This design was run with modified .lib files in place of the original ASAP7 PDK's. Gate delays, capacitances and power were changed (see the excerpt below), so these are not the results of the original ASAP7. The PDK's .lef, .gds and wire RC files are unchanged.

### src/rtl/riscv_pkg.sv
// Shared definitions for the RISCV_2 multi-cycle controller: opcodes,
// ALUSel codes, FSM state encoding, writeback/PC select codes, the decoded
// instruction class and the decoder result bundle.
package riscv_pkg;

  localparam logic [6:0] OPC_OP     = 7'b0110011;
  localparam logic [6:0] OPC_OPIMM  = 7'b0010011;
  localparam logic [6:0] OPC_LOAD   = 7'b0000011;
  localparam logic [6:0] OPC_STORE  = 7'b0100011;
  localparam logic [6:0] OPC_BRANCH = 7'b1100011;
  localparam logic [6:0] OPC_JAL    = 7'b1101111;
  localparam logic [6:0] OPC_JALR   = 7'b1100111;
  localparam logic [6:0] OPC_AUIPC  = 7'b0010111;

  localparam logic [3:0] ALU_ADD  = 4'b0000;
  localparam logic [3:0] ALU_SUB  = 4'b0001;
  localparam logic [3:0] ALU_ADDI = 4'b0010;

  localparam logic [1:0] WB_ALU = 2'd0;
  localparam logic [1:0] WB_MEM = 2'd1;
  localparam logic [1:0] WB_PC4 = 2'd2;

  localparam logic [1:0] PC_PLUS4     = 2'd0;
  localparam logic [1:0] PC_ALU       = 2'd1;
  localparam logic [1:0] PC_ALU_ALIGN = 2'd2;

  typedef enum logic [2:0] {
    ST_FETCH  = 3'd0,
    ST_DECODE = 3'd1,
    ST_EXEC   = 3'd2,
    ST_MEM    = 3'd3,
    ST_WB     = 3'd4,
    ST_TRAP   = 3'd5
  } state_e;

  typedef enum logic [3:0] {
    CL_NONE  = 4'd0,
    CL_OP    = 4'd1,
    CL_ADDI  = 4'd2,
    CL_AUIPC = 4'd3,
    CL_LW    = 4'd4,
    CL_SW    = 4'd5,
    CL_BEQ   = 4'd6,
    CL_BNE   = 4'd7,
    CL_BLT   = 4'd8,
    CL_BLTU  = 4'd9,
    CL_JAL   = 4'd10,
    CL_JALR  = 4'd11
  } class_e;

  typedef struct packed {
    logic       legal;
    class_e     cls;
    logic [3:0] alu_sel;
    logic       src_a;
    logic       src_b;
    logic [1:0] wb_sel;
  } dec_t;

  function automatic logic is_branch(class_e c);
    return (c == CL_BEQ) || (c == CL_BNE) || (c == CL_BLT) || (c == CL_BLTU);
  endfunction

endpackage

### src/rtl/riscv_mc_control_if.sv
// Controller <-> datapath/memory bundle.
//   master : the control FSM (drives strobes/selects, reads ir, readies, cmp)
//   slave  : datapath + memories (drive ir, readies, comparator flags)
interface riscv_mc_control_if #(
  parameter int unsigned XLEN = 32
);
  logic [XLEN-1:0] ir;
  logic            imem_ready;
  logic            dmem_ready;
  logic            cmp_eq;
  logic            cmp_lt;
  logic            cmp_ltu;

  logic            imem_req;
  logic            ir_we;
  logic [3:0]      ALUSel;
  logic            alu_src_a;
  logic            alu_src_b;
  logic            mem_re;
  logic            mem_we;
  logic            reg_we;
  logic [1:0]      wb_sel;
  logic            pc_we;
  logic [1:0]      pc_src;
  logic            illegal;
  logic            bus_err;
  logic [2:0]      state_o;

  modport master (
    input  ir, imem_ready, dmem_ready, cmp_eq, cmp_lt, cmp_ltu,
    output imem_req, ir_we, ALUSel, alu_src_a, alu_src_b, mem_re, mem_we,
           reg_we, wb_sel, pc_we, pc_src, illegal, bus_err, state_o
  );

  modport slave (
    output ir, imem_ready, dmem_ready, cmp_eq, cmp_lt, cmp_ltu,
    input  imem_req, ir_we, ALUSel, alu_src_a, alu_src_b, mem_re, mem_we,
           reg_we, wb_sel, pc_we, pc_src, illegal, bus_err, state_o
  );
endinterface

### src/rtl/riscv_ctrl_decode.sv
// Purely combinational instruction classifier.
//   opcode_i/funct3_i/funct7_i : instruction fields from IR
//   dec_o                      : legal flag, class, ALUSel, operand selects, wb_sel
module riscv_ctrl_decode
  import riscv_pkg::*;
(
  input  logic [6:0] opcode_i,
  input  logic [2:0] funct3_i,
  input  logic [6:0] funct7_i,
  output dec_t       dec_o
);

  always_comb begin
    dec_o = '0;
    unique case (opcode_i)
      OPC_OP: begin
        if (funct3_i == 3'b000 && funct7_i == 7'b0000000) begin
          dec_o.legal   = 1'b1;
          dec_o.cls     = CL_OP;
          dec_o.alu_sel = ALU_ADD;
        end else if (funct3_i == 3'b000 && funct7_i == 7'b0100000) begin
          dec_o.legal   = 1'b1;
          dec_o.cls     = CL_OP;
          dec_o.alu_sel = ALU_SUB;
        end
      end
      OPC_OPIMM: begin
        if (funct3_i == 3'b000) begin
          dec_o.legal   = 1'b1;
          dec_o.cls     = CL_ADDI;
          dec_o.alu_sel = ALU_ADDI;
          dec_o.src_b   = 1'b1;
        end
      end
      OPC_LOAD: begin
        if (funct3_i == 3'b010) begin
          dec_o.legal  = 1'b1;
          dec_o.cls    = CL_LW;
          dec_o.src_b  = 1'b1;
          dec_o.wb_sel = WB_MEM;
        end
      end
      OPC_STORE: begin
        if (funct3_i == 3'b010) begin
          dec_o.legal = 1'b1;
          dec_o.cls   = CL_SW;
          dec_o.src_b = 1'b1;
        end
      end
      OPC_BRANCH: begin
        dec_o.src_a = 1'b1;
        dec_o.src_b = 1'b1;
        dec_o.legal = 1'b1;
        unique case (funct3_i)
          3'b000:  dec_o.cls = CL_BEQ;
          3'b001:  dec_o.cls = CL_BNE;
          3'b100:  dec_o.cls = CL_BLT;
          3'b110:  dec_o.cls = CL_BLTU;
          default: dec_o = '0;
        endcase
      end
      OPC_JAL: begin
        dec_o.legal  = 1'b1;
        dec_o.cls    = CL_JAL;
        dec_o.src_a  = 1'b1;
        dec_o.src_b  = 1'b1;
        dec_o.wb_sel = WB_PC4;
      end
      OPC_JALR: begin
        if (funct3_i == 3'b000) begin
          dec_o.legal  = 1'b1;
          dec_o.cls    = CL_JALR;
          dec_o.src_b  = 1'b1;
          dec_o.wb_sel = WB_PC4;
        end
      end
      OPC_AUIPC: begin
        dec_o.legal = 1'b1;
        dec_o.cls   = CL_AUIPC;
        dec_o.src_a = 1'b1;
        dec_o.src_b = 1'b1;
      end
      default: dec_o = '0;
    endcase
  end

endmodule

### src/rtl/riscv_mc_control.sv
// Multi-cycle control FSM for the RISCV_2 datapath.
//   clk, rst_n : clock, asynchronous active-low reset
//   bus        : master side of riscv_mc_control_if (memory handshakes,
//                IR, comparator flags in; ALUSel, selects, strobes,
//                sticky illegal/bus_err flags and debug state out)
// FETCH -> DECODE -> EXEC -> [MEM] -> [WB] -> FETCH; TRAP is terminal.
module riscv_mc_control
  import riscv_pkg::*;
#(
  parameter int unsigned XLEN        = 32,
  parameter int unsigned MEM_TIMEOUT = 16
) (
  input logic                clk,
  input logic                rst_n,
  riscv_mc_control_if.master bus
);

  localparam int unsigned CW = $clog2(MEM_TIMEOUT + 1);
  localparam logic [CW-1:0] TMO = CW'(MEM_TIMEOUT);

  state_e        state_q, state_d;
  logic [CW-1:0] cnt_q, cnt_d, cnt_inc;
  logic          illegal_q, illegal_d;
  logic          bus_err_q, bus_err_d;
  class_e        cls_q;
  logic [3:0]    alusel_q;
  logic          src_a_q, src_b_q;
  logic [1:0]    wb_sel_q;
  logic          rd_nz_q;

  dec_t          dec;
  logic          dec_we;
  logic          taken;
  logic          imem_req, ir_we, mem_re, mem_we, reg_we, pc_we;
  logic [1:0]    pc_src;
  logic          unused_ir;

  riscv_ctrl_decode u_decode (
    .opcode_i (bus.ir[6:0]),
    .funct3_i (bus.ir[14:12]),
    .funct7_i (bus.ir[31:25]),
    .dec_o    (dec)
  );

  assign unused_ir = ^bus.ir[XLEN-1:15];
  assign cnt_inc   = cnt_q + 1'b1;

  always_comb begin
    taken = 1'b0;
    case (cls_q)
      CL_BEQ:  taken = bus.cmp_eq;
      CL_BNE:  taken = !bus.cmp_eq;
      CL_BLT:  taken = bus.cmp_lt;
      CL_BLTU: taken = bus.cmp_ltu;
      default: taken = 1'b0;
    endcase
  end

  // Strobes are qualified by rst_n so they fall the moment reset asserts,
  // independent of the clock.
  always_comb begin
    state_d   = state_q;
    cnt_d     = '0;
    illegal_d = illegal_q;
    bus_err_d = bus_err_q;
    dec_we    = 1'b0;
    imem_req  = 1'b0;
    ir_we     = 1'b0;
    mem_re    = 1'b0;
    mem_we    = 1'b0;
    reg_we    = 1'b0;
    pc_we     = 1'b0;
    pc_src    = PC_PLUS4;
    if (rst_n) begin
      case (state_q)
        ST_FETCH: begin
          imem_req = 1'b1;
          if (bus.imem_ready) begin
            ir_we   = 1'b1;
            state_d = ST_DECODE;
          end else if (cnt_inc == TMO) begin
            bus_err_d = 1'b1;
            state_d   = ST_TRAP;
          end else begin
            cnt_d = cnt_inc;
          end
        end
        ST_DECODE: begin
          dec_we = 1'b1;
          if (dec.legal) begin
            state_d = ST_EXEC;
          end else begin
            illegal_d = 1'b1;
            state_d   = ST_TRAP;
          end
        end
        ST_EXEC: begin
          if (is_branch(cls_q)) begin
            pc_we   = 1'b1;
            pc_src  = taken ? PC_ALU : PC_PLUS4;
            state_d = ST_FETCH;
          end else if (cls_q == CL_LW || cls_q == CL_SW) begin
            state_d = ST_MEM;
          end else begin
            state_d = ST_WB;
          end
        end
        ST_MEM: begin
          mem_re = (cls_q == CL_LW);
          mem_we = (cls_q == CL_SW);
          if (bus.dmem_ready) begin
            if (cls_q == CL_SW) begin
              pc_we   = 1'b1;
              state_d = ST_FETCH;
            end else begin
              state_d = ST_WB;
            end
          end else if (cnt_inc == TMO) begin
            bus_err_d = 1'b1;
            state_d   = ST_TRAP;
          end else begin
            cnt_d = cnt_inc;
          end
        end
        ST_WB: begin
          reg_we = rd_nz_q;
          pc_we  = 1'b1;
          if (cls_q == CL_JAL)       pc_src = PC_ALU;
          else if (cls_q == CL_JALR) pc_src = PC_ALU_ALIGN;
          else                       pc_src = PC_PLUS4;
          state_d = ST_FETCH;
        end
        default: state_d = ST_TRAP;
      endcase
    end
  end

  always_ff @(posedge clk or negedge rst_n) begin
    if (!rst_n) begin
      state_q   <= ST_FETCH;
      cnt_q     <= '0;
      illegal_q <= 1'b0;
      bus_err_q <= 1'b0;
      cls_q     <= CL_NONE;
      alusel_q  <= ALU_ADD;
      src_a_q   <= 1'b0;
      src_b_q   <= 1'b0;
      wb_sel_q  <= WB_ALU;
      rd_nz_q   <= 1'b0;
    end else begin
      state_q   <= state_d;
      cnt_q     <= cnt_d;
      illegal_q <= illegal_d;
      bus_err_q <= bus_err_d;
      if (dec_we) begin
        cls_q    <= dec.cls;
        alusel_q <= dec.alu_sel;
        src_a_q  <= dec.src_a;
        src_b_q  <= dec.src_b;
        wb_sel_q <= dec.wb_sel;
        rd_nz_q  <= (bus.ir[11:7] != 5'd0);
      end
    end
  end

  // During DECODE the fresh decode is shown directly; afterwards the
  // registered copy holds it until the next DECODE.
  assign bus.ALUSel    = (state_q == ST_DECODE) ? dec.alu_sel : alusel_q;
  assign bus.alu_src_a = (state_q == ST_DECODE) ? dec.src_a   : src_a_q;
  assign bus.alu_src_b = (state_q == ST_DECODE) ? dec.src_b   : src_b_q;
  assign bus.wb_sel    = (state_q == ST_DECODE) ? dec.wb_sel  : wb_sel_q;

  assign bus.imem_req = imem_req;
  assign bus.ir_we    = ir_we;
  assign bus.mem_re   = mem_re;
  assign bus.mem_we   = mem_we;
  assign bus.reg_we   = reg_we;
  assign bus.pc_we    = pc_we;
  assign bus.pc_src   = pc_src;
  assign bus.illegal  = illegal_q;
  assign bus.bus_err  = bus_err_q;
  assign bus.state_o  = state_q;

endmodule

### src/flat_wrapper.sv
// flat-port wrapper written by rule: the top's interface ports become plain ports
module riscv_mc_control_flat import riscv_pkg::*;
#(
  parameter int unsigned XLEN        = 32,
  parameter int unsigned MEM_TIMEOUT = 16
)
  (clk, rst_n, bus_ir, bus_imem_ready, bus_dmem_ready, bus_cmp_eq, bus_cmp_lt, bus_cmp_ltu, bus_imem_req, bus_ir_we, bus_ALUSel, bus_alu_src_a, bus_alu_src_b, bus_mem_re, bus_mem_we, bus_reg_we, bus_wb_sel, bus_pc_we, bus_pc_src, bus_illegal, bus_bus_err, bus_state_o);
  riscv_mc_control_if #(.XLEN(XLEN)) bus_i ();
  input logic clk;
  input logic rst_n;
  input wire logic [$bits(bus_i.ir)-1:0] bus_ir;
  input wire logic [$bits(bus_i.imem_ready)-1:0] bus_imem_ready;
  input wire logic [$bits(bus_i.dmem_ready)-1:0] bus_dmem_ready;
  input wire logic [$bits(bus_i.cmp_eq)-1:0] bus_cmp_eq;
  input wire logic [$bits(bus_i.cmp_lt)-1:0] bus_cmp_lt;
  input wire logic [$bits(bus_i.cmp_ltu)-1:0] bus_cmp_ltu;
  output wire logic [$bits(bus_i.imem_req)-1:0] bus_imem_req;
  output wire logic [$bits(bus_i.ir_we)-1:0] bus_ir_we;
  output wire logic [$bits(bus_i.ALUSel)-1:0] bus_ALUSel;
  output wire logic [$bits(bus_i.alu_src_a)-1:0] bus_alu_src_a;
  output wire logic [$bits(bus_i.alu_src_b)-1:0] bus_alu_src_b;
  output wire logic [$bits(bus_i.mem_re)-1:0] bus_mem_re;
  output wire logic [$bits(bus_i.mem_we)-1:0] bus_mem_we;
  output wire logic [$bits(bus_i.reg_we)-1:0] bus_reg_we;
  output wire logic [$bits(bus_i.wb_sel)-1:0] bus_wb_sel;
  output wire logic [$bits(bus_i.pc_we)-1:0] bus_pc_we;
  output wire logic [$bits(bus_i.pc_src)-1:0] bus_pc_src;
  output wire logic [$bits(bus_i.illegal)-1:0] bus_illegal;
  output wire logic [$bits(bus_i.bus_err)-1:0] bus_bus_err;
  output wire logic [$bits(bus_i.state_o)-1:0] bus_state_o;
  assign bus_i.ir = bus_ir;
  assign bus_i.imem_ready = bus_imem_ready;
  assign bus_i.dmem_ready = bus_dmem_ready;
  assign bus_i.cmp_eq = bus_cmp_eq;
  assign bus_i.cmp_lt = bus_cmp_lt;
  assign bus_i.cmp_ltu = bus_cmp_ltu;
  assign bus_imem_req = bus_i.imem_req;
  assign bus_ir_we = bus_i.ir_we;
  assign bus_ALUSel = bus_i.ALUSel;
  assign bus_alu_src_a = bus_i.alu_src_a;
  assign bus_alu_src_b = bus_i.alu_src_b;
  assign bus_mem_re = bus_i.mem_re;
  assign bus_mem_we = bus_i.mem_we;
  assign bus_reg_we = bus_i.reg_we;
  assign bus_wb_sel = bus_i.wb_sel;
  assign bus_pc_we = bus_i.pc_we;
  assign bus_pc_src = bus_i.pc_src;
  assign bus_illegal = bus_i.illegal;
  assign bus_bus_err = bus_i.bus_err;
  assign bus_state_o = bus_i.state_o;
  riscv_mc_control #(.XLEN(XLEN), .MEM_TIMEOUT(MEM_TIMEOUT)) u_core (.clk(clk), .rst_n(rst_n), .bus(bus_i));
endmodule
### config.mk
export PLATFORM = asap7
export DESIGN_NAME = riscv_mc_control_flat
export DESIGN_NICKNAME = d
export VERILOG_FILES = /design/src/rtl/riscv_pkg.sv /design/src/rtl/riscv_mc_control_if.sv /design/src/rtl/riscv_ctrl_decode.sv /design/src/rtl/riscv_mc_control.sv /design/src/flat_wrapper.sv
export SDC_FILE = /design/constraint.sdc
export NUM_CORES = 1
export LEC_CHECK = 0
export BUFFER_PORTS_ARGS = -buffer_cell BUFx4_ASAP7_75t_R
export CAP_MARGIN = 15
export CORE_ASPECT_RATIO = 1.2
export CORE_UTILIZATION = 53
export CORNER = TC
export DETAILED_ROUTE_END_ITERATION = 6
export PLACE_DENSITY = 0.92
export SETUP_SLACK_MARGIN = 15.0
export SLEW_MARGIN = 30
export SYNTH_ARGS = -nofsm -noshare
export SYNTH_HDL_FRONTEND = slang
export SYNTH_HIERARCHICAL = 1
export SYNTH_MINIMUM_KEEP_SIZE = 0
export SYNTH_SLANG_ARGS = --single-unit
export TC_NLDM_LIB_FILES = /design/modified/asap7sc7p5t_AO_RVT_TT_nldm_211120.lib /design/modified/asap7sc7p5t_INVBUF_RVT_TT_nldm_220122.lib /design/modified/asap7sc7p5t_OA_RVT_TT_nldm_211120.lib /design/modified/asap7sc7p5t_SIMPLE_RVT_TT_nldm_211120.lib /design/modified/asap7sc7p5t_SEQ_RVT_TT_nldm_220123.lib
export TNS_END_PERCENT = 100
### constraint.sdc
# times in ps, capacitances in fF
create_clock -name clk -period 401 [get_ports clk]
set_input_delay 40.1 -clock clk [delete_from_list [all_inputs] [get_ports clk]]
set_output_delay 40.1 -clock clk [all_outputs]
set_load 5 [all_outputs]
### asap7_excerpts/config.mk
# From asap7/config.mk (excerpt)
# The design's config.mk overrides what is set with ?=.
export DONT_USE_CELLS          = *x1p*_ASAP7* *xp*_ASAP7*
export DONT_USE_CELLS          += SDF* ICG*
export PLACE_DENSITY ?= 0.60
export MIN_ROUTING_LAYER       ?= M2
export MIN_CLK_ROUTING_LAYER   ?= M4
export MAX_ROUTING_LAYER       ?= M7
### asap7_excerpts/tech.lef
# From asap7/lef/asap7_tech_1x_201209.lef (excerpt)
LAYER M2
  TYPE ROUTING ;
  DIRECTION HORIZONTAL ;
  WIDTH 0.018 ;
  PITCH 0.045 0.036 ;
END M2
LAYER M3
  TYPE ROUTING ;
  DIRECTION VERTICAL ;
  PITCH 0.036 ;
  WIDTH 0.018 ;
END M3
LAYER M4
  TYPE ROUTING ;
  DIRECTION HORIZONTAL ;
  PITCH 0.048 ;
  WIDTH 0.024 ;
END M4
LAYER M5
  TYPE ROUTING ;
  DIRECTION VERTICAL ;
  PITCH 0.048 ;
  WIDTH 0.024 ;
END M5
LAYER M6
  TYPE ROUTING ;
  DIRECTION HORIZONTAL ;
  PITCH 0.064 ;
  WIDTH 0.032 ;
END M6
LAYER M7
  TYPE ROUTING ;
  DIRECTION VERTICAL ;
  PITCH 0.064 ;
  WIDTH 0.032 ;
  TYPE ROUTING ;
  DIRECTION VERTICAL ;
END M7
# From asap7/lef/asap7sc7p5t_28_R_1x_220121a.lef (excerpt)
SITE asap7sc7p5t
  CLASS CORE ;
  SIZE 0.054 BY 0.270 ;
END asap7sc7p5t
### asap7_excerpts/setRC.tcl
# From asap7/setRC.tcl (excerpt)
# Resistance in kohm and capacitance in fF, per um of wire. Final timing uses extracted values instead.
set_layer_rc -layer M2 -resistance 4.62311E-02 -capacitance 1.84542E-01
set_layer_rc -layer M3 -resistance 3.63251E-02 -capacitance 1.53955E-01
set_layer_rc -layer M4 -resistance 2.03083E-02 -capacitance 1.89434E-01
set_layer_rc -layer M5 -resistance 1.93005E-02 -capacitance 1.71593E-01
set_layer_rc -layer M6 -resistance 1.18619E-02 -capacitance 1.76146E-01
set_layer_rc -layer M7 -resistance 1.25311E-02 -capacitance 1.47030E-01
set_wire_rc -signal -resistance 3.23151E-02 -capacitance 1.73323E-01
set_wire_rc -clock -resistance 5.13971E-02 -capacitance 1.44549E-01
### asap7_excerpts/modified/cells.lib
/* modified .lib (not the original values) */
/* An excerpt, not the whole library; the values are the modified ones that the flow read. It holds,
   for a selection of cell families, the type with the most instances after synthesis of the first
   run. It also covers part of the worst setup path after synthesis of the first run. Delay tables
   are given for some arcs of that path, cut to the rows and columns near its slews and loads. Of an
   arc's conditions, only those that set its delay on the path are kept. The other tables are
   samples, cut to their first index points. Units and nominal conditions, the same in each file,
   are given once. Other cells, attributes and tables are omitted. */
/* /design/modified/asap7sc7p5t_AO_RVT_TT_nldm_211120.lib (modified) */
library (asap7sc7p5t_AO_RVT_TT_nldm_211120) {
  delay_model : table_lookup;
  capacitive_load_unit (1,ff);
  leakage_power_unit : "1pW";
  time_unit : "1ps";
  voltage_unit : "1V";
  input_threshold_pct_fall : 50;
  input_threshold_pct_rise : 50;
  nom_voltage : 0.7;
  output_threshold_pct_fall : 50;
  output_threshold_pct_rise : 50;
  slew_lower_threshold_pct_fall : 10;
  slew_lower_threshold_pct_rise : 10;
  slew_upper_threshold_pct_fall : 90;
  slew_upper_threshold_pct_rise : 90;
  lu_table_template (delay_template_7x7_x1) {
    variable_1 : input_net_transition;
    variable_2 : total_output_net_capacitance;
  }
  cell (AO21x1_ASAP7_75t_R) {
    area : 0.08748;
    leakage_power () {
      value : 58.2398;
    }
    pin (Y) {
      direction : output;
      function : "(A1 * A2) + (B)";
      max_capacitance : 46.08;
    }
    pin (A1) {
      direction : input;
      capacitance : 0.539344;
    }
    pin (A2) {
      direction : input;
      capacitance : 0.552919;
    }
    pin (B) {
      direction : input;
      capacitance : 0.553615;
    }
  }
  cell (AO221x2_ASAP7_75t_R) {
    area : 0.16038;
    pin (Y) {
      direction : output;
      function : "(A1 * A2) + (B1 * B2) + (C)";
      max_capacitance : 92.16;
      timing () {
        related_pin : "B1";
        timing_sense : positive_unate;
        timing_type : combinational;
        when : "(A1 * !A2 * B2 * !C)";
        cell_rise (delay_template_7x7_x1) {
          index_1 ("10, 20, 40, 80");
          index_2 ("1.44, 2.88, 5.76");
          values ( \
            "24.8608, 28.4257, 34.3247", \
            "27.5209, 31.0766, 36.9686", \
            "32.7746, 36.3262, 42.3606", \
            "40.8321, 44.5208, 50.56" \
          );
        }
      }
    }
    pin (A1) {
      direction : input;
      capacitance : 0.457209;
    }
    pin (A2) {
      direction : input;
      capacitance : 0.42402;
    }
    pin (B1) {
      direction : input;
      capacitance : 0.502032;
    }
    pin (B2) {
      direction : input;
      capacitance : 0.470175;
    }
    pin (C) {
      direction : input;
      capacitance : 0.466845;
    }
  }
}
/* /design/modified/asap7sc7p5t_INVBUF_RVT_TT_nldm_220122.lib (modified) */
library (asap7sc7p5t_INVBUF_RVT_TT_nldm_211120) {
  lu_table_template (delay_template_7x7_x1) {
    variable_1 : input_net_transition;
    variable_2 : total_output_net_capacitance;
  }
  cell (BUFx6f_ASAP7_75t_R) {
    area : 0.1458;
    leakage_power () {
      value : 196.451;
    }
    pin (Y) {
      direction : output;
      function : "A";
      max_capacitance : 184.32;
      timing () {
        related_pin : "A";
        timing_sense : positive_unate;
        timing_type : combinational;
        cell_rise (delay_template_7x7_x1) {
          index_1 ("5, 10");
          index_2 ("2.88, 5.76");
          values ( \
            "23.5022, 27.3766", \
            "26.2718, 30.1382" \
          );
        }
      }
    }
    pin (A) {
      direction : input;
      capacitance : 1.08258;
    }
  }
  cell (INVx1_ASAP7_75t_R) {
    area : 0.04374;
    leakage_power () {
      value : 37.3459;
    }
    pin (Y) {
      direction : output;
      function : "!A";
      max_capacitance : 46.08;
    }
    pin (A) {
      direction : input;
      capacitance : 0.68812;
    }
  }
  cell (INVx2_ASAP7_75t_R) {
    area : 0.05832;
    pin (Y) {
      direction : output;
      function : "!A";
      max_capacitance : 92.16;
      timing () {
        related_pin : "A";
        timing_sense : negative_unate;
        timing_type : combinational;
        cell_rise (delay_template_7x7_x1) {
          index_1 ("40, 80");
          index_2 ("2.88, 5.76, 11.52");
          values ( \
            "31.1294, 43.1074, 61.3803", \
            "42.226, 59.0555, 83.4969" \
          );
        }
      }
    }
    pin (A) {
      direction : input;
      capacitance : 1.32402;
    }
  }
}
/* /design/modified/asap7sc7p5t_OA_RVT_TT_nldm_211120.lib (modified) */
library (asap7sc7p5t_OA_RVT_TT_nldm_211120) {
  lu_table_template (delay_template_7x7_x1) {
    variable_1 : input_net_transition;
    variable_2 : total_output_net_capacitance;
  }
  power_lut_template (power_template_7x7_x1) {
    variable_1 : input_transition_time;
    variable_2 : total_output_net_capacitance;
  }
  cell (OA21x2_ASAP7_75t_R) {
    area : 0.10206;
    leakage_power () {
      value : 110.25;
    }
    pin (Y) {
      direction : output;
      function : "(A1 * B) + (A2 * B)";
      max_capacitance : 92.16;
      timing () {
        related_pin : "A1";
        timing_sense : positive_unate;
        timing_type : combinational;
        cell_rise (delay_template_7x7_x1) {
          index_1 ("5, 10, 20");
          index_2 ("1.44, 2.88");
          values ( \
            "20.6142, 24.2184", \
            "22.1006, 25.7024", \
            "25.3357, 28.8829" \
          );
        }
      }
      internal_power () {
        related_pin : "B";
        when : "(!A1 * A2)";
        rise_power (power_template_7x7_x1) {
          index_1 ("5, 10");
          index_2 ("1.44, 2.88");
          values ( \
            "0.164767, 0.172729", \
            "0.161254, 0.168976" \
          );
        }
      }
    }
    pin (A1) {
      direction : input;
      capacitance : 0.64898;
    }
    pin (A2) {
      direction : input;
      capacitance : 0.684322;
    }
    pin (B) {
      direction : input;
      capacitance : 0.670005;
    }
  }
}
/* /design/modified/asap7sc7p5t_SIMPLE_RVT_TT_nldm_211120.lib (modified) */
library (asap7sc7p5t_SIMPLE_RVT_TT_nldm_211120) {
  lu_table_template (delay_template_7x7_x1) {
    variable_1 : input_net_transition;
    variable_2 : total_output_net_capacitance;
  }
  power_lut_template (power_template_7x7_x1) {
    variable_1 : input_transition_time;
    variable_2 : total_output_net_capacitance;
  }
  cell (AND3x1_ASAP7_75t_R) {
    area : 0.08748;
    leakage_power () {
      value : 54.4104;
    }
    pin (Y) {
      direction : output;
      function : "(A * B * C)";
      max_capacitance : 46.08;
      timing () {
        related_pin : "B";
        timing_sense : positive_unate;
        timing_type : combinational;
        cell_rise (delay_template_7x7_x1) {
          index_1 ("20, 40, 80, 160");
          index_2 ("1.44, 2.88");
          values ( \
            "43.3146, 52.5933", \
            "49.1053, 58.5253", \
            "57.5479, 67.1448", \
            "69.3359, 79.0897" \
          );
        }
      }
      internal_power () {
        related_pin : "C";
        rise_power (power_template_7x7_x1) {
          index_1 ("5, 10");
          index_2 ("0.72, 1.44, 2.88");
          values ( \
            "0.0778813, 0.0812786, 0.0849301", \
            "0.0753203, 0.0785619, 0.0822353" \
          );
        }
      }
    }
    pin (A) {
      direction : input;
      capacitance : 0.53078;
    }
    pin (B) {
      direction : input;
      capacitance : 0.497714;
    }
    pin (C) {
      direction : input;
      capacitance : 0.497061;
    }
  }
  cell (NAND2x1_ASAP7_75t_R) {
    area : 0.08748;
    leakage_power () {
      value : 41.9683;
    }
    pin (Y) {
      direction : output;
      function : "(!A) + (!B)";
      max_capacitance : 46.08;
      timing () {
        related_pin : "A";
        timing_sense : negative_unate;
        timing_type : combinational;
        cell_rise (delay_template_7x7_x1) {
          index_1 ("5, 10, 20");
          index_2 ("0.72, 1.44");
          values ( \
            "14.5279, 18.6778", \
            "16.9295, 21.2156", \
            "22.051, 26.2563" \
          );
        }
      }
    }
    pin (A) {
      direction : input;
      capacitance : 1.03969;
    }
    pin (B) {
      direction : input;
      capacitance : 1.03985;
    }
  }
  cell (NOR2x1_ASAP7_75t_R) {
    area : 0.08748;
    leakage_power () {
      value : 61.5471;
    }
    pin (Y) {
      direction : output;
      function : "(!A * !B)";
      max_capacitance : 46.08;
      timing () {
        related_pin : "A";
        timing_sense : negative_unate;
        timing_type : combinational;
        cell_rise (delay_template_7x7_x1) {
          index_1 ("5, 10");
          index_2 ("0.72, 1.44, 2.88");
          values ( \
            "15.1937, 19.7867, 28.835", \
            "17.6552, 22.2845, 31.3798" \
          );
        }
      }
    }
    pin (A) {
      direction : input;
      capacitance : 0.911238;
    }
    pin (B) {
      direction : input;
      capacitance : 0.925634;
    }
  }
  cell (OR3x1_ASAP7_75t_R) {
    area : 0.08748;
    leakage_power () {
      value : 49.3933;
    }
    pin (Y) {
      direction : output;
      function : "(A) + (B) + (C)";
      max_capacitance : 46.08;
      timing () {
        related_pin : "A";
        timing_sense : positive_unate;
        timing_type : combinational;
        cell_rise (delay_template_7x7_x1) {
          index_1 ("5, 10, 20");
          index_2 ("0.72, 1.44");
          values ( \
            "14.103, 17.3469", \
            "15.8792, 19.117", \
            "18.9267, 22.1723" \
          );
        }
      }
    }
    pin (A) {
      direction : input;
      capacitance : 0.561934;
    }
    pin (B) {
      direction : input;
      capacitance : 0.525409;
    }
    pin (C) {
      direction : input;
      capacitance : 0.525681;
    }
  }
  cell (TIEHIx1_ASAP7_75t_R) {
    area : 0.04374;
    leakage_power () {
      value : 0.543636;
    }
    pin (H) {
      direction : output;
      function : "1";
    }
  }
  cell (XOR2x2_ASAP7_75t_R) {
    area : 0.16038;
    leakage_power () {
      value : 129.219;
    }
    pin (Y) {
      direction : output;
      function : "(A * !B) + (!A * B)";
      max_capacitance : 92.16;
      timing () {
        related_pin : "A";
        timing_sense : positive_unate;
        timing_type : combinational;
        when : "!B";
        cell_rise (delay_template_7x7_x1) {
          index_1 ("5, 10, 20");
          index_2 ("1.44, 2.88, 5.76");
          values ( \
            "32.4762, 37.9841, 47.4236", \
            "34.1769, 39.681, 49.1203", \
            "37.3304, 42.8088, 52.2152" \
          );
        }
      }
    }
    pin (A) {
      direction : input;
      capacitance : 1.08659;
    }
    pin (B) {
      direction : input;
      capacitance : 1.147;
    }
  }
}
/* /design/modified/asap7sc7p5t_SEQ_RVT_TT_nldm_220123.lib (modified) */
library (asap7sc7p5t_SEQ_RVT_TT_nldm_220123) {
  lu_table_template (delay_template_7x7) {
    variable_1 : input_net_transition;
    variable_2 : total_output_net_capacitance;
  }
  power_lut_template (passive_power_template_7x1) {
    variable_1 : input_transition_time;
  }
  cell (DFFASRHQNx1_ASAP7_75t_R) {
    area : 0.37908;
    leakage_power () {
      value : 219.302;
    }
    pin (QN) {
      direction : output;
      function : "IQN";
      max_capacitance : 46.08;
      timing () {
        related_pin : "CLK";
        timing_sense : non_unate;
        timing_type : rising_edge;
        cell_fall (delay_template_7x7) {
          index_1 ("5, 10, 20");
          index_2 ("1.44, 2.88, 5.76");
          values ( \
            "82.5489, 95.4469, 114.516", \
            "84.9982, 97.9025, 116.972", \
            "89.768, 102.675, 121.748" \
          );
        }
      }
    }
    pin (CLK) {
      direction : input;
      capacitance : 0.453641;
      internal_power () {
        when : "(!D * !RESETN * !SETN * !QN)";
        rise_power (passive_power_template_7x1) {
          index_1 ("5, 10, 20");
          values ( \
            "0.256333, 0.253544, 0.248859" \
          );
        }
      }
    }
    pin (D) {
      direction : input;
      capacitance : 0.550445;
    }
    pin (RESETN) {
      direction : input;
      capacitance : 0.724994;
    }
    pin (SETN) {
      direction : input;
      capacitance : 1.05786;
    }
    ff (IQN,IQNN) {
      clear : "!SETN";
      clocked_on : "CLK";
      next_state : "!D";
      preset : "!RESETN";
    }
  }
}
The following results are with the modified .lib, not the original.
* Cells and area after synthesis of the first run, for the excerpt's cell types *
instances and area
  library cell      count  total area (um^2)
  INVx1             24     1.050
  DFFASRHQNx1       23     8.719
  AND3x1            19     1.662
  AO21x1            15     1.312
  NAND2x1           15     1.312
  OA21x2            14     1.429
  NOR2x1            12     1.050
  OR3x1             11     0.962
  BUFx6f            5      0.729
  INVx2             2      0.117
  AO221x2           1      0.160
  XOR2x2            1      0.160
  TIEHIx1           1      0.044
  other types (26)  67     7.786
  total             210    26.492

* Cell delays on the worst setup path before layout of the first run *
Ideal clock, no wire load.

launch
  path type = reg2out
  clock arrival at the launching flip-flop = 0.0 ps

arcs
  library cell  pins       edges         input transition (ps)  output load (fF)  cell delay (ps)  output arrival (ps)
  DFFASRHQNx1   CLK to QN  rise to fall  0.0                    4.10              101.1            101.1
  INVx2         A to Y     fall to rise  65.2                   4.01              44.0             145.0
  AND3x1        B to Y     rise to rise  51.2                   2.28              57.0             202.0
  AND3x4        B to Y     rise to rise  38.8                   5.50              56.3             258.3
  AO221x2       B1 to Y    rise to rise  30.6                   5.00              38.2             296.5

end of the path
  arrival = 296.5 ps
  data required time = 360.9 ps
  setup slack = 64.4 ps

The following results are with the modified .lib, not the original.
==> results of run 1 <==
## stage by stage
| step | total power [mW] | setup slack, ps |
|---|---|---|
| detailed placement | 0.0673 | 6.21 |
| finish | 0.113 | -58.3 |
| CTS | 0.112 | -62.5 |
| global route | 0.116 | -70.1 |
| global placement | 0.0670 | 9.18 |
| floorplan | 0.0565 | 64.4 |
## critical path, stage by stage (launching register included)
cell	delay (ps)
DFFASRHQNx1	138
BUFx3	61
AND3x2	37
OA211x2	39
AO221x2	31
BUFx6f	32
## cell usage in the layout (no fill, tap or decap), drive strengths merged
master | netlist | routed
NAND2 | 15 | 15
DFFASRHQN | 23 | 23
BUF | 10 | 76
TIELO | 1 | 2
OAI21 | 1 | 1
OR2 | 6 | 6
AND3 | 22 | 22
INV | 27 | 27
AND2 | 13 | 14
AO22 | 2 | 2
OR5 | 2 | 2
AO32 | 3 | 3
XOR2 | 1 | 1
AND4 | 11 | 11
OA211 | 2 | 2
OA31 | 2 | 2
TIEHI | 1 | 23
AO221 | 2 | 2
OR3 | 12 | 12
NOR2 | 15 | 15
AO21 | 17 | 17
OR4 | 3 | 3
OA21 | 14 | 14
AND5 | 5 | 5
## logic make-up after synthesis
group                     count (synthesis)
xor gates and xnor gates                  1
buffers and inverters                    37
AOI/OAI and AO/OA                        43
and+or+nand+nor                         104
other                                     2
DFF                                      23
## per-layer routing
metal	vias to the layer above	share of wire [%]	global-route usage, %
M3	170	52	18.1
M6	0	0	0
M7	-	0	0
M2	1185	31	17.8
M5	0	5.0	3.79
M1	888	-	-
M4	26	12	3.02
## worst min-delay path by stage
stage                               from                           endpoint  slack [ps]  cells past startpoint
after global routing      bus_imem_ready  u_core/bus.state_o[2]$_DFFE_PN0P_           2                      4
final                     bus_imem_ready  u_core/bus.state_o[2]$_DFFE_PN0P_           5                      4
after detailed placement           rst_n        u_core/cls_q[3]$_DFFE_PN0P_          52                      1
after CTS                 bus_imem_ready  u_core/bus.state_o[2]$_DFFE_PN0P_           3                      4
after global placement             rst_n        u_core/cls_q[3]$_DFFE_PN0P_          53                      1
after floorplan                    rst_n     u_core/alusel_q[0]$_DFFE_PN0P_          10                      0
## Yosys cell counts
cell type     n  area share (%)
BUFx6f        5             2.8
AND5x1        4             1.8
TIELOx1       1            0.17
BUFx2         4             1.1
AO22x2        1            0.55
OR3x2         1            0.39
AO221x2       1            0.61
TIEHIx1       1            0.17
AND4x1        9             3.5
OA21x2       14             5.4
AO21x2        2            0.77
XOR2x2        1            0.61
BUFx12f       1            0.99
NOR2x1       12             4.0
AND3x2        1            0.39
INVx2         2            0.44
OA211x2       2            0.88
DFFASRHQNx1  23              33
AO32x1        3             1.3
OAI21x1       1            0.44
AND4x2        2            0.88
OA31x2        2             1.7
OR4x2         1            0.44
OR4x1         2            0.77
AND3x1       19             6.3
NAND2x1      15             5.0
AO21x1       15             5.0
OR5x1         2            0.88
AND5x2        1             1.1
AND2x2       10             3.3
AO22x1        1            0.50
NOR2x2        3             1.7
INVx3         1            0.28
AND3x4        2             1.5
AO221x1       1            0.55
OR2x2         6             2.0
AND2x4        3             1.7
INVx1        24             4.0
OR3x1        11             3.6
## final cells by class
cell class	count	area, sq um
flip-flops and latches	23	8.72
well taps	56	1.63
repair buffers	72	7.96
clock buffers	4	0.656
tie cells	25	1.09
fillers	214	11.4
inverters	27	1.25
multi-input cells	149	15.9
## registers in the layout, indices dropped and copies added, names as in the netlist
register	flops
u_core/alusel_q	4
u_core/bus.bus_err	1
u_core/bus.illegal	1
u_core/bus.state_o	3
u_core/cls_q	4
u_core/cnt_q	5
u_core/rd_nz_q	1
u_core/src_a_q	1
u_core/src_b_q	1
u_core/wb_sel_q	2
## power by group
part | internal (mW) | total (mW) | switching (mW)
clock | 0.0237 | 0.0454 | 0.0217
sequential | 0.0426 | 0.0438 | 0.00117
combinational | 0.0112 | 0.0239 | 0.0126
total | 0.0775 | 0.113 | 0.0355
## repair_timing
action                                  4_1_cts  5_1_grt
endpoints found under the setup margin       25       18
cloned                                        1        0
setup buffers                                 9        4
pin swaps                                     5       10
hold buffers                                  3        0
endpoints found under the hold margin         6        0
resized for setup                            38        7
==> impl_results.md, run 1 <==
* Fin area at 37.2 sq um
* Xor and xnor fraction of the mapped netlist area at 0.605%
* Worst R2R End: u_core/alusel_q[2]$_DFFE_PN0P_
* Drt drc at 0
* DRT Wirelength at just under 600 um
* Unrepaired setup endpoints after global routing: yes
* Clock slew at reported path FFs at about 63 ps
* Final WS setup at -58.3 ps
* Worst-Skew Late Latency at around 83 ps
* Largest net degree at the start of global routing at 22
* Dpl hpwl at ~420 um
* Final core utilization at roughly three quarters
* Synth Register Bits at 23
* DRT M2 WL at between 150 and 200 um
* Ys Warns at 34
* DP Area at approximately 34 sq um
* Share of cells above drive strength 1 at between 40 and 50%
* R2R Setup Slk at ~5.6 ps
* ANT cells at 0
* Post-synthesis adder-cell area fraction at 0%
* Final setup fails at 16
* DRT iter0 DRCs at 12
* Syn Area/Cell at 0.126 sq um
* Reg2reg start: u_core/bus.state_o[2]$_DFFE_PN0P_
* Placeable core area at 48.6 sq um
* I/O Buffers at 49
* CP Launch Point: u_core/bus.state_o[2]$_DFFE_PN0P_
* Final Max Slew Viols at 0
* Post-synthesis compound-gate area fraction at 17.6%
* Crit path capture type: primary output
* First-pass GRT wire length at roughly 940 um
* Via Count at approximately 2300
* Max Clk Rate at 2180 MHz
* Req. time, crit path at 361 ps
* Fin. Hold Viols at 0
* CTS root buf: BUFx2
* Syn Inst Count at 210
* Initial core utilization at 54.5%
* Final cell count without fillers at about 360
* Tmin final at roughly 460 ps
* Vias in the first global route at 2174
* Nets at 340
* Num Clock Sinks at 23
* Status: finished, violations left
* Die area at slightly above 80 sq um
* Drt pass-1 iters at 3
* Row Count at 28
* Antenna Violating Nets Remaining at 0
* CTS tree: built
* Grt ovf at 0
* GRT Util Overall at under 10%
* Hold WC Path Type: primary input to flop
* RePlAce Congestion at ~0.51
* M4 wire len at approximately 69 um
* Routed WL per cell at about 1.6 um
* CTS max path bufs at 2
* Final setup TNS at -619 ps
* CP max FO at 7
* Largest family of logic cells by synthesized area: simple AND/OR/NAND/NOR gates
* Least-Margin Pin Slew at 95.3 ps
* Die Y-Extent at 9.74 um
* Simple-gate share of the synthesized area at roughly two fifths
* Max Clock Skew at approximately 9 ps
* Top Ports at 60
* Post-synthesis sequential area ratio at roughly a third
* Violated checks: setup timing
* Die X-Extent at ~8.5 um
* Worst hold slack at approximately 4.7 ps
* Startpoint class of the critical path: flop
* Synth cell types at 39
* CP Class: flop to primary output
* Critical Path End: bus_pc_we
* WP data arrival at ~420 ps
* Peak supply drop at ~1900 uV
* Leak at 20.9 nW
* Drt via density at around 6.4
* Reg2Reg Depth at 6
* Post-synthesis cell area at about 26 sq um
* Pwr Density at ~3000 nW/um^2
* Post-Place Cells at about 340
* Syn-to-layout area delta at 40.3%
* Htree depth at 1
* Fin crit share at 115%
* Max-cap violations at 0
* Slew HR at 70.2%
* Routed M3 length at around 300 um
* Num CTS Buffers at 3
Power figures use the tool's default switching activity.
==> inputs of run 2 (changes only) <==
--- a/config.mk
+++ b/config.mk
@@ -11,6 +11,7 @@
 export CORE_UTILIZATION = 53
 export CORNER = TC
 export DETAILED_ROUTE_END_ITERATION = 6
+export MAX_ROUTING_LAYER = M5
 export PLACE_DENSITY = 0.92
 export SETUP_SLACK_MARGIN = 15.0
 export SLEW_MARGIN = 30
The following results are with the modified .lib, not the original.
==> run 2 against run 1 <==
- the run still ends with setup timing unresolved
- register-to-register slack got worse by 12 ps
- first-iteration DRC count increased to 4.7 times the previous value
- sequential share of layout area decreased by 0.48 points
- flip-flop and latch count unchanged
- count of clock-buffer cells in the layout unchanged
- clock skew decreased by 0.75 ps
- sequential power about the same
- critical path type unchanged
- critical endpoint unchanged
- largest power group unchanged
==> impl_results.md, run 2 (synthesized netlist as in run 1, its figures left out) <==
* Combinational Power Share at 21.2% (about the same)
* Num Clock Sinks at 23 (unchanged)
* Dpl hpwl at 420 um (+0.65%)
* Max Clk Rate at 2140 MHz (-1.6%)
* Hold WC Path Type: primary input to flop
* DRT Wirelength at 616 um (+6.0%)
* Commonest cells after routing, fill and taps aside: 33 x BUFx4, 23 x INVx1, 23 x DFFASRHQNx1, 23 x TIEHIx1, 22 x BUFx6f
* Antenna Violating Nets Remaining at 0 (unchanged)
* Design Power at 0.113 mW (+0.34%)
* Most common cell after layout, fill and taps aside: BUFx4
* Die X-Extent at 8.45 um (unchanged)
* Nets at 344 (+1.2%)
* Max reg flops at 5 (unchanged)
* Least-Margin Pin Slew at 114 ps (+18.6 ps)
* Htree depth at 1 (unchanged)
* Fin area at 38.0 sq um (+2.1%)
* Peak supply drop at 1180 uV (-37%)
* Regs by FF count: u_core/cnt_q x5, u_core/alusel_q x4, u_core/cls_q x4
* Placeable core area at 48.6 sq um (unchanged)
* RePlAce Congestion at 0.562 (+11%)
* Slowest stage delay, CP at 144 ps (+7 ps)
* Seq pwr share at 38.6% (about the same)
* Via Count at 2339 (+3.1%)
* Share of cells above drive strength 1 at 48.4% (+1.0 points)
* CTS root buf: BUFx2
* Drt drc at 0 (unchanged)
* CP max FO at 5 (-2)
* CP Launch Point: u_core/bus.state_o[1]$_DFFE_PN0P_
* WP data arrival at 427 ps (+7 ps)
* Buf+Inv Stages, Crit Path at 1 (-1)
* Slew HR at 64.4% (-5.8 points)
* CTS tree: built
* Biggest register: u_core/cnt_q
* Cell family with most CP delay: flip-flops
* Drt via density at 6.50 (+1.9%)
* Crit-path cells: NOR2x2 -> AND3x4 -> AND3x4 -> AO221x2 -> BUFx6f
* Violated checks: setup timing
* Crit-path slowest cell: DFFASRHQNx1
* Reg2reg start: u_core/bus.state_o[0]$_DFFE_PN0P_
* Vias in the first global route at 2218 (+2.0%)
* Leak at 21.8 nW (+4.3%)
* Initial core utilization at 54.5% (unchanged)
* CTS max path bufs at 2 (unchanged)
* DP Area at 33.5 sq um (unchanged)
* First-pass GRT wire length at 975 um (+3.8%)
* Switching Share at 31.6% (+0.17 points)
* Clock slew at reported path FFs at 65 ps (+2 ps)
* Internal power at 0.0776 mW (about the same)
* Footprint of the multi-input gates at 16.2 sq um (+1.9%)
* Routed WL per cell at 1.71 um (+4.8%)
* Worst-Skew Late Latency at 81 ps (about the same)
* Fin. Hold Viols at 0 (unchanged)
* DRT iter0 DRCs at 56 (+44)
* Final setup TNS at -838 ps (-219 ps)
* Max-cap violations at 0 (unchanged)
* Most frequent CP cell: AND3x4
* Row Count at 28 (unchanged)
* Final WS setup at -65.7 ps (-7.36 ps)
* Syn-to-layout area delta at 43.3%
* Drt pass-1 iters at 4 (+1)
* GRT Util Overall at 11.9% (+3.1 points)
* ANT cells at 0 (unchanged)
* Pwr Density at 2990 nW/um^2 (-1.7%)
* Crit path capture type: primary output
* Top Ports at 60 (unchanged)
* Clock network fraction of total power at 40.2% (about the same)
* Net Sw Power at 0.0358 mW (+0.87%)
* Startpoint class of the critical path: flop
* Largest net degree at the start of global routing at 22 (unchanged)
* Unrepaired setup endpoints after global routing: yes
* Status: finished, violations left
* Max Clock Skew at 8.20 ps (-0.753 ps)
* Final Max Slew Viols at 0 (unchanged)
* CP Class: flop to primary output
* Layout fillers at 208 (-2.8%)
* Hold_sp: bus_imem_ready
* Reg area at 8.72 sq um (unchanged)
* Grt ovf at 0 (unchanged)
* Die Y-Extent at 9.74 um (unchanged)
* Die area at 82.4 sq um (unchanged)
* I/O Buffers at 49 (unchanged)
* Final setup fails at 20 (+4)
* Num CTS Buffers at 3 (unchanged)
* Req. time, crit path at 361 ps (about the same)
* Fin crit share at 116% (+1.8 points)
* Tmin final at 467 ps (+7.36 ps)
run 2: area by class of cell:
class	count	area share, %
Multi-Input combinational cell	151	42.6
Clock buffer	4	1.73
Inverter	27	3.38
Sequential cell	23	23.0
Tap cell	56	4.30
Tie cell	25	2.88
Timing Repair Buffer	74	22.1
run 2: path summary, 6_finish.rpt:
kind | slack, ps | cells after the start | end
setup / recovery | -66 | 5 | bus_pc_we
hold / removal | 4 | 4 | u_core/bus.state_o[2]$_DFFE_PN0P_
setup reg to reg | -6 | 7 | u_core/cnt_q[4]$_DFF_PN0_
hold reg to reg | 89 | 2 | u_core/bus.bus_err$_DFFE_PN0P_
max in group asynchronous | 339 | 3 | u_core/bus.state_o[0]$_DFFE_PN0P_
min in group asynchronous | 24 | 3 | u_core/wb_sel_q[1]$_DFFE_PN0P_
run 2: layer usage:
metal	track usage [%]	routed length, um	vias up
M5	2.46	15	0
M7	-	0	-
M6	-	0	0
M2	18.9	204	1259
M4	2.24	57	25
M1	-	-	900
M3	20.2	338	155
run 2: metrics by stage:
| stage | hold slack (ps) | worst slack, ps | std cells | utilization, % |
|---|---|---|---|---|
| 2_1_floorplan | 10.0 | 64.4 | 233 | - |
| 3_3_place_gp | 52.6 | 9.23 | 335 | 69.0 |
| 3_5_place_dp | 52.0 | 8.60 | 335 | 69.0 |
| 4_1_cts | 1.95 | -58.5 | 357 | 76.5 |
| 5_1_grt | 2.10 | -70.7 | 360 | 78.1 |
| 6_report | 4.24 | -65.7 | 360 | 78.1 |
run 2: timing repair:
action | CTS | global route
endpoints found under the setup margin | 25 | 31
resized for setup | 46 | 11
setup buffers | 13 | 2
cloned | 2 | 1
hold buffers | 3 | 0
hold endpoints to repair | 6 | 0
pin swaps | 15 | 4
run 2: worst register-to-register path: stages, from the launching register on:
cell,delay [ps]
DFFASRHQNx1,133
BUFx6f,59
BUFx6f,35
BUFx6f,29
OR3x1,35
OA21x2,22
NOR2x2,26
AND3x1,45
run 2: power groups by stage:
stage          combinational (mW)  sequential [mW]  clock [mW]
2_1_floorplan              0.0114           0.0451           0
3_3_place_gp               0.0219           0.0452           0
3_5_place_dp               0.0221           0.0452           0
4_1_cts                    0.0236           0.0436      0.0454
5_1_grt                    0.0252           0.0439      0.0469
6_report                   0.0241           0.0438      0.0456
==> inputs of run 3 (changes only) <==
--- a/config.mk
+++ b/config.mk
@@ -5,14 +5,14 @@
 export SDC_FILE = /design/constraint.sdc
 export NUM_CORES = 1
 export LEC_CHECK = 0
-export BUFFER_PORTS_ARGS = -buffer_cell BUFx4_ASAP7_75t_R
 export CAP_MARGIN = 15
 export CORE_ASPECT_RATIO = 1.2
-export CORE_UTILIZATION = 53
+export CORE_UTILIZATION = 57
 export CORNER = TC
 export DETAILED_ROUTE_END_ITERATION = 6
+export DONT_BUFFER_PORTS = 1
 export MAX_ROUTING_LAYER = M5
-export PLACE_DENSITY = 0.92
+export PLACE_DENSITY = 0.85
 export SETUP_SLACK_MARGIN = 15.0
 export SLEW_MARGIN = 30
 export SYNTH_ARGS = -nofsm -noshare
The following results are with the modified .lib, not the original.
==> run 3 against run 2 <==
- final cell count is 7.8% lower
- highest routed layer unchanged
- combinational power shrank 36%
- the run still ends with setup timing unresolved
- register-to-register slack improved by 26 ps
- largest cell class unchanged
==> impl_results.md, run 3 (synthesized netlist as in run 1, its figures left out) <==
* Status: finished, violations left
* Violated checks: setup timing
* Antenna Violating Nets Remaining at 0 (unchanged)
* R2R Setup Slk at 20 ps (+26 ps)
* Worst hold slack at 2.21 ps (-2.02 ps)
* Final cell count without fillers at 332 (-7.8%)
* Die Y-Extent at 9.47 um (-2.8%)
* CP max FO at 4 (-1)
* Drt via density at 6.56 (+1.0%)
* Least-Margin Pin Slew at 104 ps (-9.58 ps)
* GRT Util Overall at 11.9% (+0.039 points)
* Num Clock Sinks at 23 (unchanged)
* Max Clk Rate at 2260 MHz (+5.6%)
* Num CTS Buffers at 3 (unchanged)
* Share of cells above drive strength 1 at 44.6% (-3.8 points)
* Top Ports at 60 (unchanged)
* Layout fillers at 237 (+14%)
* Clock slew at reported path FFs at 65 ps (about the same)
* Fin area at 33.7 sq um (-11%)
* Most common cell after layout, fill and taps aside: BUFx2
* Dpl hpwl at 389 um (-7.3%)
* Grt ovf at 0 (unchanged)
* M4 wire len at 58 um (+1.8%)
* Routed M3 length at 305 um (-9.8%)
* Nets at 318 (-7.6%)
* Max reg flops at 5 (unchanged)
* Routed WL per cell at 1.75 um (+2.3%)
* Biggest register: u_core/cnt_q
* Initial core utilization at 59.0% (+4.5 points)
* Syn-to-layout area delta at 27.3%
* Fin. Hold Viols at 0 (unchanged)
* Fin crit share at 110% (-6.1 points)
* Vias in the first global route at 2073 (-6.5%)
* Reg2Reg Depth at 8 (+1)
* Htree depth at 1 (unchanged)
* Placeable core area at 44.9 sq um (-7.6%)
* CTS root buf: BUFx2
* First-pass GRT wire length at 908 um (-6.9%)
* Startpoint class of the critical path: flop
* Final setup TNS at -395 ps (+443 ps)
* Largest net degree at the start of global routing at 21 (-4.5%)
* Post-Place Cells at 285 (-15%)
* Row Count at 27 (-3.6%)
* Leak at 18.2 nW (-17%)
* Die X-Extent at 8.22 um (-2.7%)
* CP Launch Point: u_core/bus.state_o[1]$_DFFE_PN0P_
* DP Area at 28.5 sq um (-15%)
* Worst-Skew Late Latency at 85 ps (+3 ps)
* Crit path capture type: primary output
* Peak supply drop at 1300 uV (+10%)
* Drt drc at 0 (unchanged)
* Slew HR at 67.4% (+3.0 points)
* DRT M2 WL at 187 um (-8.3%)
* Final Max Slew Viols at 0 (unchanged)
* Final core utilization at 75.1% (-3.0 points)
* DRT Wirelength at 581 um (-5.7%)
* I/O Buffers at 0 (-100%)
* DRT iter0 DRCs at 56 (unchanged)
* Hold WC Path Type: primary input to async pin
* Pwr Density at 3130 nW/um^2 (+4.7%)
* CTS max path bufs at 2 (unchanged)
* Worst R2R End: u_core/bus.state_o[0]$_DFFE_PN0P_
* Via Count at 2179 (-6.8%)
* Max-cap violations at 0 (unchanged)
* Unrepaired setup endpoints after global routing: yes
* Max Clock Skew at 9.24 ps (+1.04 ps)
* Reg2reg start: u_core/bus.state_o[0]$_DFFE_PN0P_
* CP Class: flop to primary output
* Final WS setup at -41.1 ps (+24.6 ps)
* Final setup fails at 15 (-25%)
* Commonest cells after routing, fill and taps aside: 26 x BUFx2, 23 x BUFx3, 23 x INVx1, 23 x DFFASRHQNx1, 23 x TIEHIx1
* Tmin final at 442 ps (-24.6 ps)
* ANT cells at 0 (unchanged)
* Drt pass-1 iters at 2 (-2)
* CTS tree: built
* Die area at 77.9 sq um (-5.5%)
* Regs by FF count: u_core/cnt_q x5, u_core/alusel_q x4, u_core/cls_q x4
* RePlAce Congestion at 0.539 (-4.2%)
* WP data arrival at 402 ps (-25 ps)
* Req. time, crit path at 361 ps (about the same)
run 3: what timing repair did:
| item | in CTS | in global routing |
|---|---|---|
| pin swaps | 4 | 4 |
| hold endpoints to repair | 39 | 0 |
| resized for setup | 15 | 6 |
| setup endpoints to repair | 17 | 16 |
| cloned | 1 | 0 |
| setup buffers | 14 | 5 |
| hold buffers | 23 | 0 |
run 3: power breakdown:
group	leakage, nW	internal, mW	switching, mW
sequential	2.79	0.0426	0.00111
clock	0.442	0.0237	0.0226
combinational	15.0	0.00601	0.00951
total	18.2	0.0724	0.0332
run 3: per-stage QoR:
step                power [mW]  setup slack (ps)
floorplan               0.0565              64.4
CTS                      0.105             -38.8
global route             0.108             -50.5
finish                   0.106             -41.1
global placement        0.0563              38.3
detailed placement      0.0565              35.4
run 3: cell type report:
type / instances / area (sq um) / share of cell area, %
timing repair buffer: 50 / 4.27 / 12.7
tap: 54 / 1.57 / 4.67
tie: 25 / 1.09 / 3.24
multi-input combinational: 149 / 16.2 / 47.9
inverter: 27 / 1.25 / 3.72
sequential: 23 / 8.72 / 25.9
clock buffer: 4 / 0.656 / 1.95
run 3: metal layers:
metal / GRT usage (%) / part of all wire [%] / vias up
M7: - / 0 / -
M1: - / - / 844
M4: 2.62 / 10 / 30
M6: - / 0 / 0
M2: 17.9 / 32 / 1152
M5: 3.20 / 4.8 / 0
M3: 20.5 / 52 / 153
run 3: worst max-delay path: stages (launching register included):
cell	delay, ps
DFFASRHQNx1	125
BUFx3	55
AND2x4	35
AND5x2	39
OR3x1	30
OA21x2	33
run 3: worst max path at each step:
| stage | to | slack (ps) | depth (start not counted) |
|---|---|---|---|
| after floorplan | bus_pc_we | 64 | 4 |
| after global routing | bus_pc_src[0] | -51 | 5 |
| after CTS | bus_pc_we | -39 | 5 |
| final | bus_pc_src[0] | -41 | 5 |
| after global placement | bus_alu_src_a | 38 | 4 |
| after detailed placement | bus_alu_src_b | 35 | 4 |
